$ cat config.mk
export PLATFORM = ihp-sg13g2
export DESIGN_NAME = product_accumulator
export DESIGN_NICKNAME = d
export VERILOG_FILES = /design/src/rtl/acc_pkg.sv /design/src/rtl/acc_adder.sv /design/src/rtl/product_accumulator.sv
export SDC_FILE = /design/constraint.sdc
export NUM_CORES = 1
export LEC_CHECK = 0
export ABC_CLOCK_PERIOD_IN_PS = 2850
export BUFFER_PORTS_ARGS = -buffer_cell sg13g2_buf_2
export CAP_MARGIN = 30
export CELL_PAD_IN_SITES_DETAIL_PLACEMENT = 1
export CELL_PAD_IN_SITES_GLOBAL_PLACEMENT = 1
export CORE_AREA = 24 24 87 90
export DETAILED_ROUTE_END_ITERATION = 16
export DIE_AREA = 0 0 111 114
export PLACE_DENSITY_LB_ADDON = 0.3
export RECOVER_POWER = 100
export SYNTH_ARGS = -nofsm -noshare
export SYNTH_HDL_FRONTEND = slang
export SYNTH_HIERARCHICAL = 1
export SYNTH_SLANG_ARGS = --single-unit
$ cat constraint.sdc
create_clock -name clk -period 2.85 [get_ports clk]
set_input_delay 0.1425 -clock clk [delete_from_list [all_inputs] [get_ports clk]]
set_output_delay 0.1425 -clock clk [all_outputs]
set_load 0.01 [all_outputs]
$ cat src/rtl/acc_pkg.sv
// Shared definitions for the product accumulator: FSM encoding and default widths.
package acc_pkg;

    typedef enum logic [1:0] {
        IDLE  = 2'd0,
        ACCUM = 2'd1,
        HOLD  = 2'd2
    } state_t;

    localparam int ACC_W_DEF = 8;
    localparam int LEN_W_DEF = 4;
    // Width of the product arriving from the upstream 2x2 multiplier.
    localparam int P_W       = 4;

endpackage

$ cat src/rtl/acc_adder.sv
// Accumulator adder: adds a zero-extended product to the running total and
// reports the carry out of the top bit so the caller can flag overflow.
module acc_adder
    import acc_pkg::*;
#(
    parameter int ACC_W = ACC_W_DEF
) (
    input  logic [ACC_W-1:0] a,
    input  logic [P_W-1:0]   p,
    output logic [ACC_W-1:0] s,
    output logic             carry
);

    logic [ACC_W:0] wide;

    // One extra bit holds the carry; the low ACC_W bits wrap naturally.
    always_comb begin
        wide = {1'b0, a} + {{(ACC_W + 1 - P_W){1'b0}}, p};
    end

    assign s     = wide[ACC_W-1:0];
    assign carry = wide[ACC_W];

endmodule

$ cat src/rtl/product_accumulator.sv
// Product accumulator: sums a run of len products with valid/ready handshakes,
// then holds the total (and a sticky overflow flag) until the consumer takes it.
module product_accumulator
    import acc_pkg::*;
#(
    parameter int ACC_W = ACC_W_DEF,
    parameter int LEN_W = LEN_W_DEF
) (
    input  logic             clk,
    input  logic             rst,
    input  logic             start,
    input  logic [LEN_W-1:0] len,
    input  logic             in_valid,
    input  logic [P_W-1:0]   P,
    output logic             in_ready,
    output logic             out_valid,
    input  logic             out_ready,
    output logic [ACC_W-1:0] sum,
    output logic             ovf,
    output logic             busy
);

    state_t           state;
    state_t           state_nxt;
    logic [LEN_W-1:0] remaining;
    logic [ACC_W-1:0] acc;
    logic [ACC_W-1:0] acc_add;
    logic             carry;
    logic             ovf_r;
    logic             accept;
    logic             last_accept;

    acc_adder #(
        .ACC_W (ACC_W)
    ) u_adder (
        .a     (acc),
        .p     (P),
        .s     (acc_add),
        .carry (carry)
    );

    // Handshake qualifiers; ACCUM always has remaining >= 1, so ==1 marks the final product.
    always_comb begin
        accept      = in_valid && (state == ACCUM);
        last_accept = accept && (remaining == LEN_W'(1));
    end

    // State register; reset abandons any run in progress.
    always_ff @(posedge clk or posedge rst) begin
        if (rst) begin
            state <= IDLE;
        end else begin
            state <= state_nxt;
        end
    end

    // Next-state logic; start is only honoured in IDLE, so a start during the
    // HOLD-to-IDLE handoff is dropped.
    always_comb begin
        state_nxt = state;
        case (state)
            IDLE: begin
                if (start) begin
                    state_nxt = (len == '0) ? HOLD : ACCUM;
                end
            end
            ACCUM: begin
                if (last_accept) begin
                    state_nxt = HOLD;
                end
            end
            HOLD: begin
                if (out_ready) begin
                    state_nxt = IDLE;
                end
            end
            default: state_nxt = IDLE;
        endcase
    end

    // Run datapath: load on start, accumulate on each accept, hold otherwise.
    always_ff @(posedge clk or posedge rst) begin
        if (rst) begin
            remaining <= '0;
            acc       <= '0;
            ovf_r     <= 1'b0;
        end else if (state == IDLE && start) begin
            remaining <= len;
            acc       <= '0;
            ovf_r     <= 1'b0;
        end else if (accept) begin
            remaining <= remaining - LEN_W'(1);
            acc       <= acc_add;
            ovf_r     <= ovf_r | carry;
        end
    end

    // Outputs decode state only and read the registers directly, so nothing
    // combinational runs from P or in_valid to the outputs.
    always_comb begin
        in_ready  = (state == ACCUM);
        out_valid = (state == HOLD);
        busy      = (state != IDLE);
        sum       = acc;
        ovf       = ovf_r;
    end

endmodule

==> flow_summary.json, run 1 <==
{
  "p_int_mw": 0.531,
  "antenna_found_initial": 0,
  "numPortBuffers": 24,
  "numCtsBuffers": 5,
  "cts_resized": 0,
  "synth_area_leaders": "dfrbpq_1 47%, a22oi_1 7.6%, inv_1 5.6%",
  "regToRegEndpoint": "sum[7]",
  "fin_nets": 148,
  "drc_errors": 0,
  "slew_viol_final": 0,
  "drv_fanout": 0,
  "rr_startpoint": "sum[1]",
  "worst_slew_pin_slew_ns": 0.265,
  "yosys.area.top_type_share_pct": 46.9,
  "drv_cap": 0,
  "worstSetupEndpointType": "register",
  "dp_hpwl_um": 2840,
  "totalPowerFinal_mw": 0.770,
  "clk_pin_slew_worst_paths_ns": 0.05,
  "reg2reg_depth": 7,
  "layout_commonest_cell": "buf_2",
  "crit_family": "compound AO/OA/AOI/OAI gates",
  "setup_viol": 0,
  "slew-limit-headroom_pct": 89.4,
  "wl_metal2_um": 1960,
  "mappedNetlistArea_mm2": 0.00157,
  "cellPowerDensity_mw_per_mm2": 426,
  "wl_metal4_um": 0,
  "ys_seq_area_share_pct": 46.9,
  "cts_tree": "done",
  "hold_viol_final": 0,
  "worstSkewPairLatency_ns": 0.19,
  "diodes": 0,
  "dieArea_mm2": 0.0127,
  "hold_ws_ns": 0.157,
  "hold-path-cell-count": 2,
  "fin_tns_setup_ns": 0,
  "ys_ff_latch": 15,
  "place_congestion": 0.511,
  "grt_pass1_vias": 834,
  "critical_path.max_fanout": 5,
  "first_pass_iters": 4,
  "p_sw_share_pct": 31.0,
  "synth_top_cell_by_area": "dfrbpq_1",
  "switchingPower_mw": 0.238,
  "max_stage_delay_ns": 0.23,
  "grt_start_max_net_pins": 9,
  "clk_path_buf_depth": 2,
  "r2r_slack_ns": 1.61,
  "min_to": "remaining[3]",
  "period_minus_slack_ns": 1.24,
  "path_class": "register to register",
  "arrival_ns": 1.31,
  "synthesis.nets": 115,
  "totalWireLength_um": 3430,
  "num_vias": 778,
  "status": "completed",
  "pwr-share-clk_pct": 11.0,
  "taps": 0,
  "syn-instance-count": 102,
  "layout-drive-gt1-share_pct": 13.4,
  "min-delay-start": "len[3]",
  "final_cell_mix": "18 x buf_2, 17 x inv_1, 15 x buf_1, 15 x dfrbpq_1, 11 x a22oi_1",
  "drtIter0Drc": 75,
  "gr-total-overflow": 0,
  "synthDistinctLibCells": 23,
  "fmax_mhz": 808,
  "cp.required_ns": 2.92,
  "dieWidth_um": 111,
  "boundaryPins": 25,
  "rows": 16,
  "initial_core_util_pct": 41.2,
  "cp_slowest_cell": "dfrbpq_1",
  "htree_levels": 2,
  "min_path_type": "input port to register",
  "yosys_most_used_dff": "dfrbpq_1",
  "cp-start-kind": "register",
  "place_ws_ns": 1.64,
  "highest_layer": "Metal3",
  "yosysWarnings": 4,
  "fin_worst_skew_ns": 0.00953,
  "syn_avg_cell_area_um2": 15.4,
  "via_per_inst": 5.81,
  "dieHeight_um": 114,
  "cts_setup_buffers": 0,
  "coreArea_mm2": 0.00380,
  "min_period_over_period_pct": 43.4,
  "root_buffer": "buf_2",
  "p_leak_nw": 117,
  "cts.sinks": 15,
  "crit_buf_inv": 1,
  "nFillCells": 285,
  "ir_drop_mv": 3.63,
  "dr_wl_metal3_um": 1470,
  "final_antenna_net_count": 0,
  "combPwrFrac_pct": 32.0,
  "grt_pass1_wl_um": 5360,
  "track_usage_pct": 4.02,
  "cp_cell_sequence": "a22oi_1 > o21ai_1 > nand3_1 > a21oi_1 > xor2_1 > a22oi_1 > inv_1",
  "area.growth.synth_to_final_pct": 15.3,
  "wl_per_cell_um": 25.6,
  "crit_path_frequent_cell": "a22oi_1",
  "layout_setup_ws_ns": 1.61,
  "ctsHoldBuffers": 0,
  "seqPwrFrac_pct": 57.0,
  "rsz0062_at_grt": "no"
}
## worst max-delay path by stage
stage / from / endpoint / slack, ns / cells after the start
3_5_place_dp: sum[1] / sum[7] / 1.64 / 7
3_3_place_gp: sum[1] / sum[5] / 1.75 / 7
2_1_floorplan: sum[1] / sum[5] / 1.79 / 7
5_1_grt: sum[1] / sum[7] / 1.43 / 7
6_report: sum[1] / sum[7] / 1.61 / 7
4_1_cts: sum[1] / sum[7] / 1.61 / 7
## cell type report
type                            count  area, µm²  area share (%)
Sequential cell                    15        735            40.7
Multi-Input combinational cell     69        706            39.1
Inverter                           16       87.1            4.82
Clock buffer                        5       45.4            2.51
Clock inverter                      1       5.44           0.302
Timing Repair Buffer               28        227            12.6
## through the flow
step | util, % | std cells | instance area, µm²
detailed placement | 47.0 | 128 | 1790
CTS | 48.4 | 134 | 1840
global placement | 47.0 | 128 | 1790
global route | 47.5 | 134 | 1810
floorplan | - | 102 | 1570
finish | 47.5 | 134 | 1810
## worst register-to-register path, stage by stage, from the launching register on
cell and delay [ns]:
dfrbpq_1 0.23, a22oi_1 0.11, o21ai_1 0.13, nand3_1 0.19, a21oi_1 0.19, xor2_1 0.15, a22oi_1 0.09, inv_1 0.04
## cell usage after synthesis, types with 2 or more instances
library cell  number
inv_1             16
dfrbpq_1          15
a22oi_1           11
nor2_1            10
a21oi_1            7
nand2_1            6
xor2_1             6
xnor2_1            5
o21ai_1            4
and2_1             3
nand3_1            3
nor2b_1            3
a221oi_1           2
or2_1              2
## per-layer routing
metal	vias to the layer above	track usage, %
Metal1	421	-
Metal2	357	10.7
Metal3	0	6.00
Metal5	-	0
Metal4	0	0
## power groups by stage
stage                     Sequential (mW)  Combinational [mW]  Clock [mW]
after global placement              0.442               0.252           0
after global routing                0.448               0.280      0.0972
after CTS                           0.441               0.263      0.0883
after detailed placement            0.446               0.262           0
after floorplan                     0.439               0.175           0
final                               0.439               0.246      0.0845
## registers in the layout, summed over array words and instances (netlist names)
signal,cells
sum,8
ovf,1
state,2
remaining,4
## cell families after synthesis
family                    count (synthesis)  synth area share (%)
AOI/OAI and AO/OA                        24                  15.9
and+or+nand+nor                          33                  18.8
DFF                                      15                  46.9
xor gates and xnor gates                 11                  10.2
muxes                                     1                  1.16
buffers and inverters                    18                  7.07
Power figures use the tool's default switching activity.
==> inputs of run 2 (changes only) <==
--- a/config.mk
+++ b/config.mk
@@ -5,14 +5,14 @@
 export SDC_FILE = /design/constraint.sdc
 export NUM_CORES = 1
 export LEC_CHECK = 0
-export ABC_CLOCK_PERIOD_IN_PS = 2850
+export ABC_CLOCK_PERIOD_IN_PS = 1140
 export BUFFER_PORTS_ARGS = -buffer_cell sg13g2_buf_2
 export CAP_MARGIN = 30
 export CELL_PAD_IN_SITES_DETAIL_PLACEMENT = 1
 export CELL_PAD_IN_SITES_GLOBAL_PLACEMENT = 1
-export CORE_AREA = 24 24 87 90
+export CORE_MARGIN = 24
+export CORE_UTILIZATION = 40
 export DETAILED_ROUTE_END_ITERATION = 16
-export DIE_AREA = 0 0 111 114
 export PLACE_DENSITY_LB_ADDON = 0.3
 export RECOVER_POWER = 100
 export SYNTH_ARGS = -nofsm -noshare
==> constraint.sdc (replaced) <==
create_clock -name clk -period 1.14 [get_ports clk]
set_input_delay 0.057 -clock clk [delete_from_list [all_inputs] [get_ports clk]]
set_output_delay 0.057 -clock clk [all_outputs]
set_load 0.01 [all_outputs]
==> run 2 against run 1 <==
Sequential cell count did not move. Via count grew 1.2%. Maximum frequency increased by 12%. Sequential share of layout area decreased by 1.2 points. Largest power group unchanged. Sequential power rose by 150%. Die area is 3.4% lower. Clock-buffer cell count is the same.
==> flow_summary.json, run 2 (synthesis results as in run 1) <==
{
  "cts_tree": "done",
  "numPortBuffers": 24,
  "grt_pass1_vias": 822,
  "ir_drop_mv": 8.36,
  "fin_cells": 137,
  "dieWidth_um": 111,
  "period_minus_slack_ns": 1.10,
  "regToRegEndpoint": "sum[6]",
  "cellPowerDensity_mw_per_mm2": 1060,
  "dieArea_mm2": 0.0122,
  "fmax_mhz": 906,
  "numCtsBuffers": 5,
  "grt_start_max_net_pins": 9,
  "fin_tns_setup_ns": 0,
  "dieHeight_um": 111,
  "area.growth.synth_to_final_pct": 19.1,
  "taps": 0,
  "cts.sinks": 15,
  "hold_viol_final": 0,
  "finish.utilization_pct": 52.7,
  "slew-limit-headroom_pct": 90.2,
  "via_per_inst": 5.74,
  "largest_register_ff_count": 8,
  "cp-start-kind": "register",
  "final_cell_mix": "22 x buf_2, 17 x inv_1, 14 x dfrbpq_1",
  "root_buffer": "buf_2",
  "hold-path-cell-count": 2,
  "critical_path.max_fanout": 4,
  "num_vias": 787,
  "wl_per_cell_um": 26.0,
  "rows": 15,
  "worstSkewPairLatency_ns": 0.18,
  "rr_startpoint": "sum[1]",
  "htree_levels": 2,
  "drv_cap": 0,
  "min_path_type": "input port to register",
  "arrival_ns": 1.16,
  "initial_core_util_pct": 44.3,
  "coreArea_mm2": 0.00354,
  "drv_fanout": 0,
  "gr-total-overflow": 0,
  "rsz0062_at_grt": "yes",
  "grt_pass1_wl_um": 5550,
  "clk_path_buf_depth": 2,
  "fin_worst_skew_ns": 0.00432,
  "final_antenna_net_count": 0,
  "layout_commonest_cell": "buf_2",
  "place_inst": 129,
  "layout-drive-gt1-share_pct": 20.4,
  "status": "completed",
  "worst_slew_pin_slew_ns": 0.246,
  "antenna_found_initial": 0,
  "totalPowerFinal_mw": 1.98,
  "diodes": 0,
  "worstSetupEndpointType": "register",
  "reg2reg_depth": 8,
  "clk_pin_slew_worst_paths_ns": 0.05,
  "min_period_over_period_pct": 96.8,
  "slew_viol_final": 0,
  "drc_errors": 0,
  "track_usage_pct": 4.17,
  "p_leak_nw": 98.3,
  "first_pass_iters": 4,
  "layout_setup_ws_ns": 0.0360,
  "fin_nets": 151,
  "drtIter0Drc": 66,
  "path_class": "register to register",
  "setup_viol": 0,
  "min-delay-start": "len[3]",
  "r2r_slack_ns": 0.04,
  "totalWireLength_um": 3560,
  "min_to": "remaining[3]",
  "place_ws_ns": 0.0113,
  "dp_hpwl_um": 2890,
  "cp.required_ns": 1.20,
  "boundaryPins": 25,
  "place_congestion": 0.489
}
## run 2: changes by cell type in the layout (fill, tap and decap cells not counted)
cell / delta
buf_4: +1
a21oi_2: +4
dfrbpq_2: +1
a21oi_1: -4
buf_1: -2
buf_2: +4
dfrbpq_1: -1
## run 2: metal layers
layer	wire length [µm]	global-route usage, %	vias up
Metal1	-	-	423
Metal2	2270	12.0	352
Metal3	1270	5.51	12
Metal4	23	0	0
Metal5	0	0	-
## run 2: per-stage QoR
stage          hold slack, ns  area (µm²)
2_1_floorplan           0.186        1570
4_1_cts                0.0799        1860
5_1_grt                0.0657        1870
6_report               0.0808        1870
3_5_place_dp            0.268        1810
3_3_place_gp            0.263        1810
## run 2: power breakdown
group	total, mW	switching [mW]	internal, mW
clock network	0.207	0.118	0.0893
registers	1.09	0.125	0.967
logic	0.681	0.377	0.304
## run 2: how the worst max path moves through the flow
stage               startpoint      to  depth (start not counted)
detailed placement      sum[1]  sum[7]                          7
finish                  sum[1]  sum[6]                          8
floorplan               sum[1]  sum[5]                          7
global route            sum[1]  sum[6]                          8
global placement        sum[1]  sum[7]                          7
CTS                     sum[1]  sum[7]                          7
## run 2: area by class of cell
type | count | area [µm²]
flip-flops and latches | 15 | 737
clock buffers | 5 | 45.4
multi-input cells | 69 | 728
fillers | 255 | 1670
inverters | 16 | 87.1
repair buffers | 31 | 263
clock inverters | 1 | 5.44
## run 2: what timing repair did
item	CTS	global route
setup buffers	0	2
pin swaps	1	5
setup endpoints to repair	1	5
hold buffers	0	0
gates resized for setup	0	5
## run 2: worst max-delay path, stage by stage, from the launching register on
cell and delay (ns):
dfrbpq_2 0.20, a22oi_1 0.09, o21ai_1 0.13, nand3_1 0.12, buf_4 0.11, a21oi_2 0.07, xor2_1 0.12, a22oi_1 0.10
inv_1 0.04
==> inputs of run 3 (changes only) <==
--- a/config.mk
+++ b/config.mk
@@ -5,6 +5,7 @@
 export SDC_FILE = /design/constraint.sdc
 export NUM_CORES = 1
 export LEC_CHECK = 0
+export ABC_AREA = 1
 export ABC_CLOCK_PERIOD_IN_PS = 1140
 export BUFFER_PORTS_ARGS = -buffer_cell sg13g2_buf_2
 export CAP_MARGIN = 30
==> constraint.sdc (replaced) <==
create_clock -name clk -period 1.14 [get_ports clk]
set_input_delay 0.171 -clock clk [delete_from_list [all_inputs] [get_ports clk]]
set_output_delay 0.171 -clock clk [all_outputs]
set_load 0.01 [all_outputs]
==> run 3 against run 2 <==
Clock power grew 5%. First-iteration DRC count shrank 15%. Sequential power is essentially flat. Core utilization shrank 0.93 points. Largest cell class is now multi-input gates.
==> flow_summary.json, run 3 <==
{
  "status": "completed",
  "startpoint": "sum[0]",
  "dr_wl_metal3_um": 1570,
  "htree_levels": 2,
  "dieArea_mm2": 0.0126,
  "cp-start-kind": "register",
  "diodes": 0,
  "rr_startpoint": "sum[0]",
  "worstSkewPairLatency_ns": 0.19,
  "min_path_type": "input port to register",
  "clk_pin_slew_worst_paths_ns": 0.05,
  "syn_avg_cell_area_um2": 13.7,
  "synth_area_leaders": "dfrbpq_1 44%, nand2_1 11%, o21ai_1 6.6%",
  "layout_commonest_cell": "buf_2",
  "grt_pass1_wl_um": 5680,
  "totalPowerFinal_mw": 2.01,
  "via_per_inst": 5.28,
  "dieHeight_um": 112,
  "totalWireLength_um": 3490,
  "boundaryPins": 25,
  "fin_worst_skew_ns": 0.00362,
  "slew_viol_final": 0,
  "drc_errors": 0,
  "worst_slew_pin_slew_ns": 0.188,
  "netlist_top_cells_count": "24 x nand2_1, 18 x inv_1, 15 x dfrbpq_1, 12 x o21ai_1, 8 x nor2_1",
  "cp_slowest_cell": "dfrbpq_2",
  "critical_path.max_fanout": 3,
  "yosysWarnings": 4,
  "place_congestion": 0.502,
  "wl_metal2_um": 1860,
  "wl_metal4_um": 62,
  "antenna_found_initial": 0,
  "ir_drop_mv": 8.43,
  "clk_path_buf_depth": 2,
  "root_buffer": "buf_2",
  "min_period_over_period_pct": 99.2,
  "max_stage_delay_ns": 0.20,
  "numPortBuffers": 24,
  "fin_nets": 174,
  "cp_cell_sequence": "nand2_2 > o21ai_1 > nand2_1 > nand2_2 > nand2_2 > buf_2 > a21oi_2 > a21oi_1 > nor2b_1 > nand2_1 > o21ai_1",
  "setup_viol": 0,
  "crit_path_frequent_cell": "nand2_2",
  "taps": 0,
  "cellPowerDensity_mw_per_mm2": 1010,
  "rsz0062_at_grt": "yes",
  "yosysMostFrequentCell": "nand2_1",
  "fmax_mhz": 885,
  "numCtsBuffers": 5,
  "mappedNetlistArea_mm2": 0.00165,
  "path_class": "register to register",
  "hold_viol_final": 0,
  "wl_per_cell_um": 21.8,
  "ys_seq_area_share_pct": 44.5,
  "first_pass_iters": 4,
  "area.growth.synth_to_final_pct": 21.0,
  "slew-limit-headroom_pct": 92.5,
  "drv_fanout": 0,
  "gr-total-overflow": 0,
  "min-delay-start": "out_ready",
  "period_minus_slack_ns": 1.13,
  "grt_start_max_net_pins": 9,
  "cts_tree": "done",
  "dp_hpwl_um": 2770,
  "arrival_ns": 1.19,
  "initial_core_util_pct": 42.8,
  "grt_pass1_vias": 937,
  "drv_cap": 0,
  "largest_register_ff_count": 8,
  "yosys.area.top_type_share_pct": 44.5,
  "final_antenna_net_count": 0,
  "coreArea_mm2": 0.00386,
  "rows": 16,
  "p_leak_nw": 105,
  "yosys_most_used_dff": "dfrbpq_1",
  "cts.sinks": 15,
  "dieWidth_um": 112,
  "num_vias": 844,
  "final_cell_mix": "27 x buf_2, 24 x nand2_1, 19 x inv_1",
  "cp.required_ns": 1.20,
  "track_usage_pct": 4.24,
  "drtIter0Drc": 56,
  "hold_ws_ns": 0.182,
  "synth_top_cell_by_area": "dfrbpq_1",
  "ys_ff_latch": 15,
  "syn-instance-count": 121,
  "synthDistinctLibCells": 21,
  "synthesis.nets": 134,
  "layout-drive-gt1-share_pct": 27.5,
  "worstSetupEndpointType": "register"
}
==> run 3: final timing paths <==
| path | slack [ns] | depth (start not counted) | to |
|---|---|---|---|
| min in group asynchronous | 0.33 | 2 | sum[1] |
| hold / removal | 0.18 | 4 | state[1] |
| setup reg to reg | 0.01 | 11 | sum[6] |
| setup / recovery | 0.01 | 11 | sum[6] |
| max in group asynchronous | 0.56 | 3 | remaining[2] |
| hold reg to reg | 0.29 | 2 | ovf |
==> run 3: cells by family (layout without fill, tap and decap cells) <==
| family | count (synthesis) | count (layout) | share of synthesized area [%] |
|---|---|---|---|
| AOI/OAI and AO/OA | 19 | 19 | 10.5 |
| xor gates and xnor gates | 8 | 8 | 7.03 |
| DFF | 15 | 15 | 44.5 |
| buffers and inverters | 20 | 59 | 7.14 |
| and+or+nand+nor | 59 | 59 | 30.8 |
==> run 3: area by class of cell <==
class | count | area (µm²)
clock buffers | 5 | 45.4
clock inverters | 1 | 5.44
fillers | 308 | 1860
inverters | 19 | 109
multi-input cells | 86 | 815
flip-flops and latches | 15 | 738
repair buffers | 34 | 287
==> run 3: per-stage QoR <==
step / instance area, µm² / setup slack (ns) / cells / utilization [%] / setup TNS, ns
finish: 2000 / 0.00956 / 160 / 51.8 / 0
global route: 2000 / -0.131 / 160 / 51.8 / -0.438
CTS: 1970 / 0.00744 / 157 / 51.0 / 0
detailed placement: 1920 / -0.0227 / 151 / 49.6 / -0.0538
global placement: 1920 / -0.00205 / 151 / 49.6 / -0.00311
floorplan: 1650 / 0.0549 / 121 / - / 0
==> run 3: worst max-delay path, delay by kind of cell (launching register included) <==
kind            cells  cell delay, ns
buf+inv             1            0.09
compound gates      4            0.33
simple gates        6            0.38
flops               1            0.20
==> run 3: routing by layer <==
metal / vias up / share of wire (%) / track usage (%)
Metal1: 469 / - / -
Metal2: 371 / 53 / 10.1
Metal3: 4 / 45 / 7.16
Metal4: 0 / 1.8 / 0
Metal5: - / 0 / 0
==> run 3: power breakdown <==
part	internal [mW]	switching, mW
clock	0.0893	0.127
sequential	0.961	0.111
combinational	0.317	0.406
==> run 3: what timing repair did <==
action | CTS | global route
pin swaps | 1 | 4
setup buffers | 0 | 3
resized for setup | 1 | 5
gates cloned | 0 | 0
hold buffers | 0 | 0
setup endpoints to repair | 2 | 4
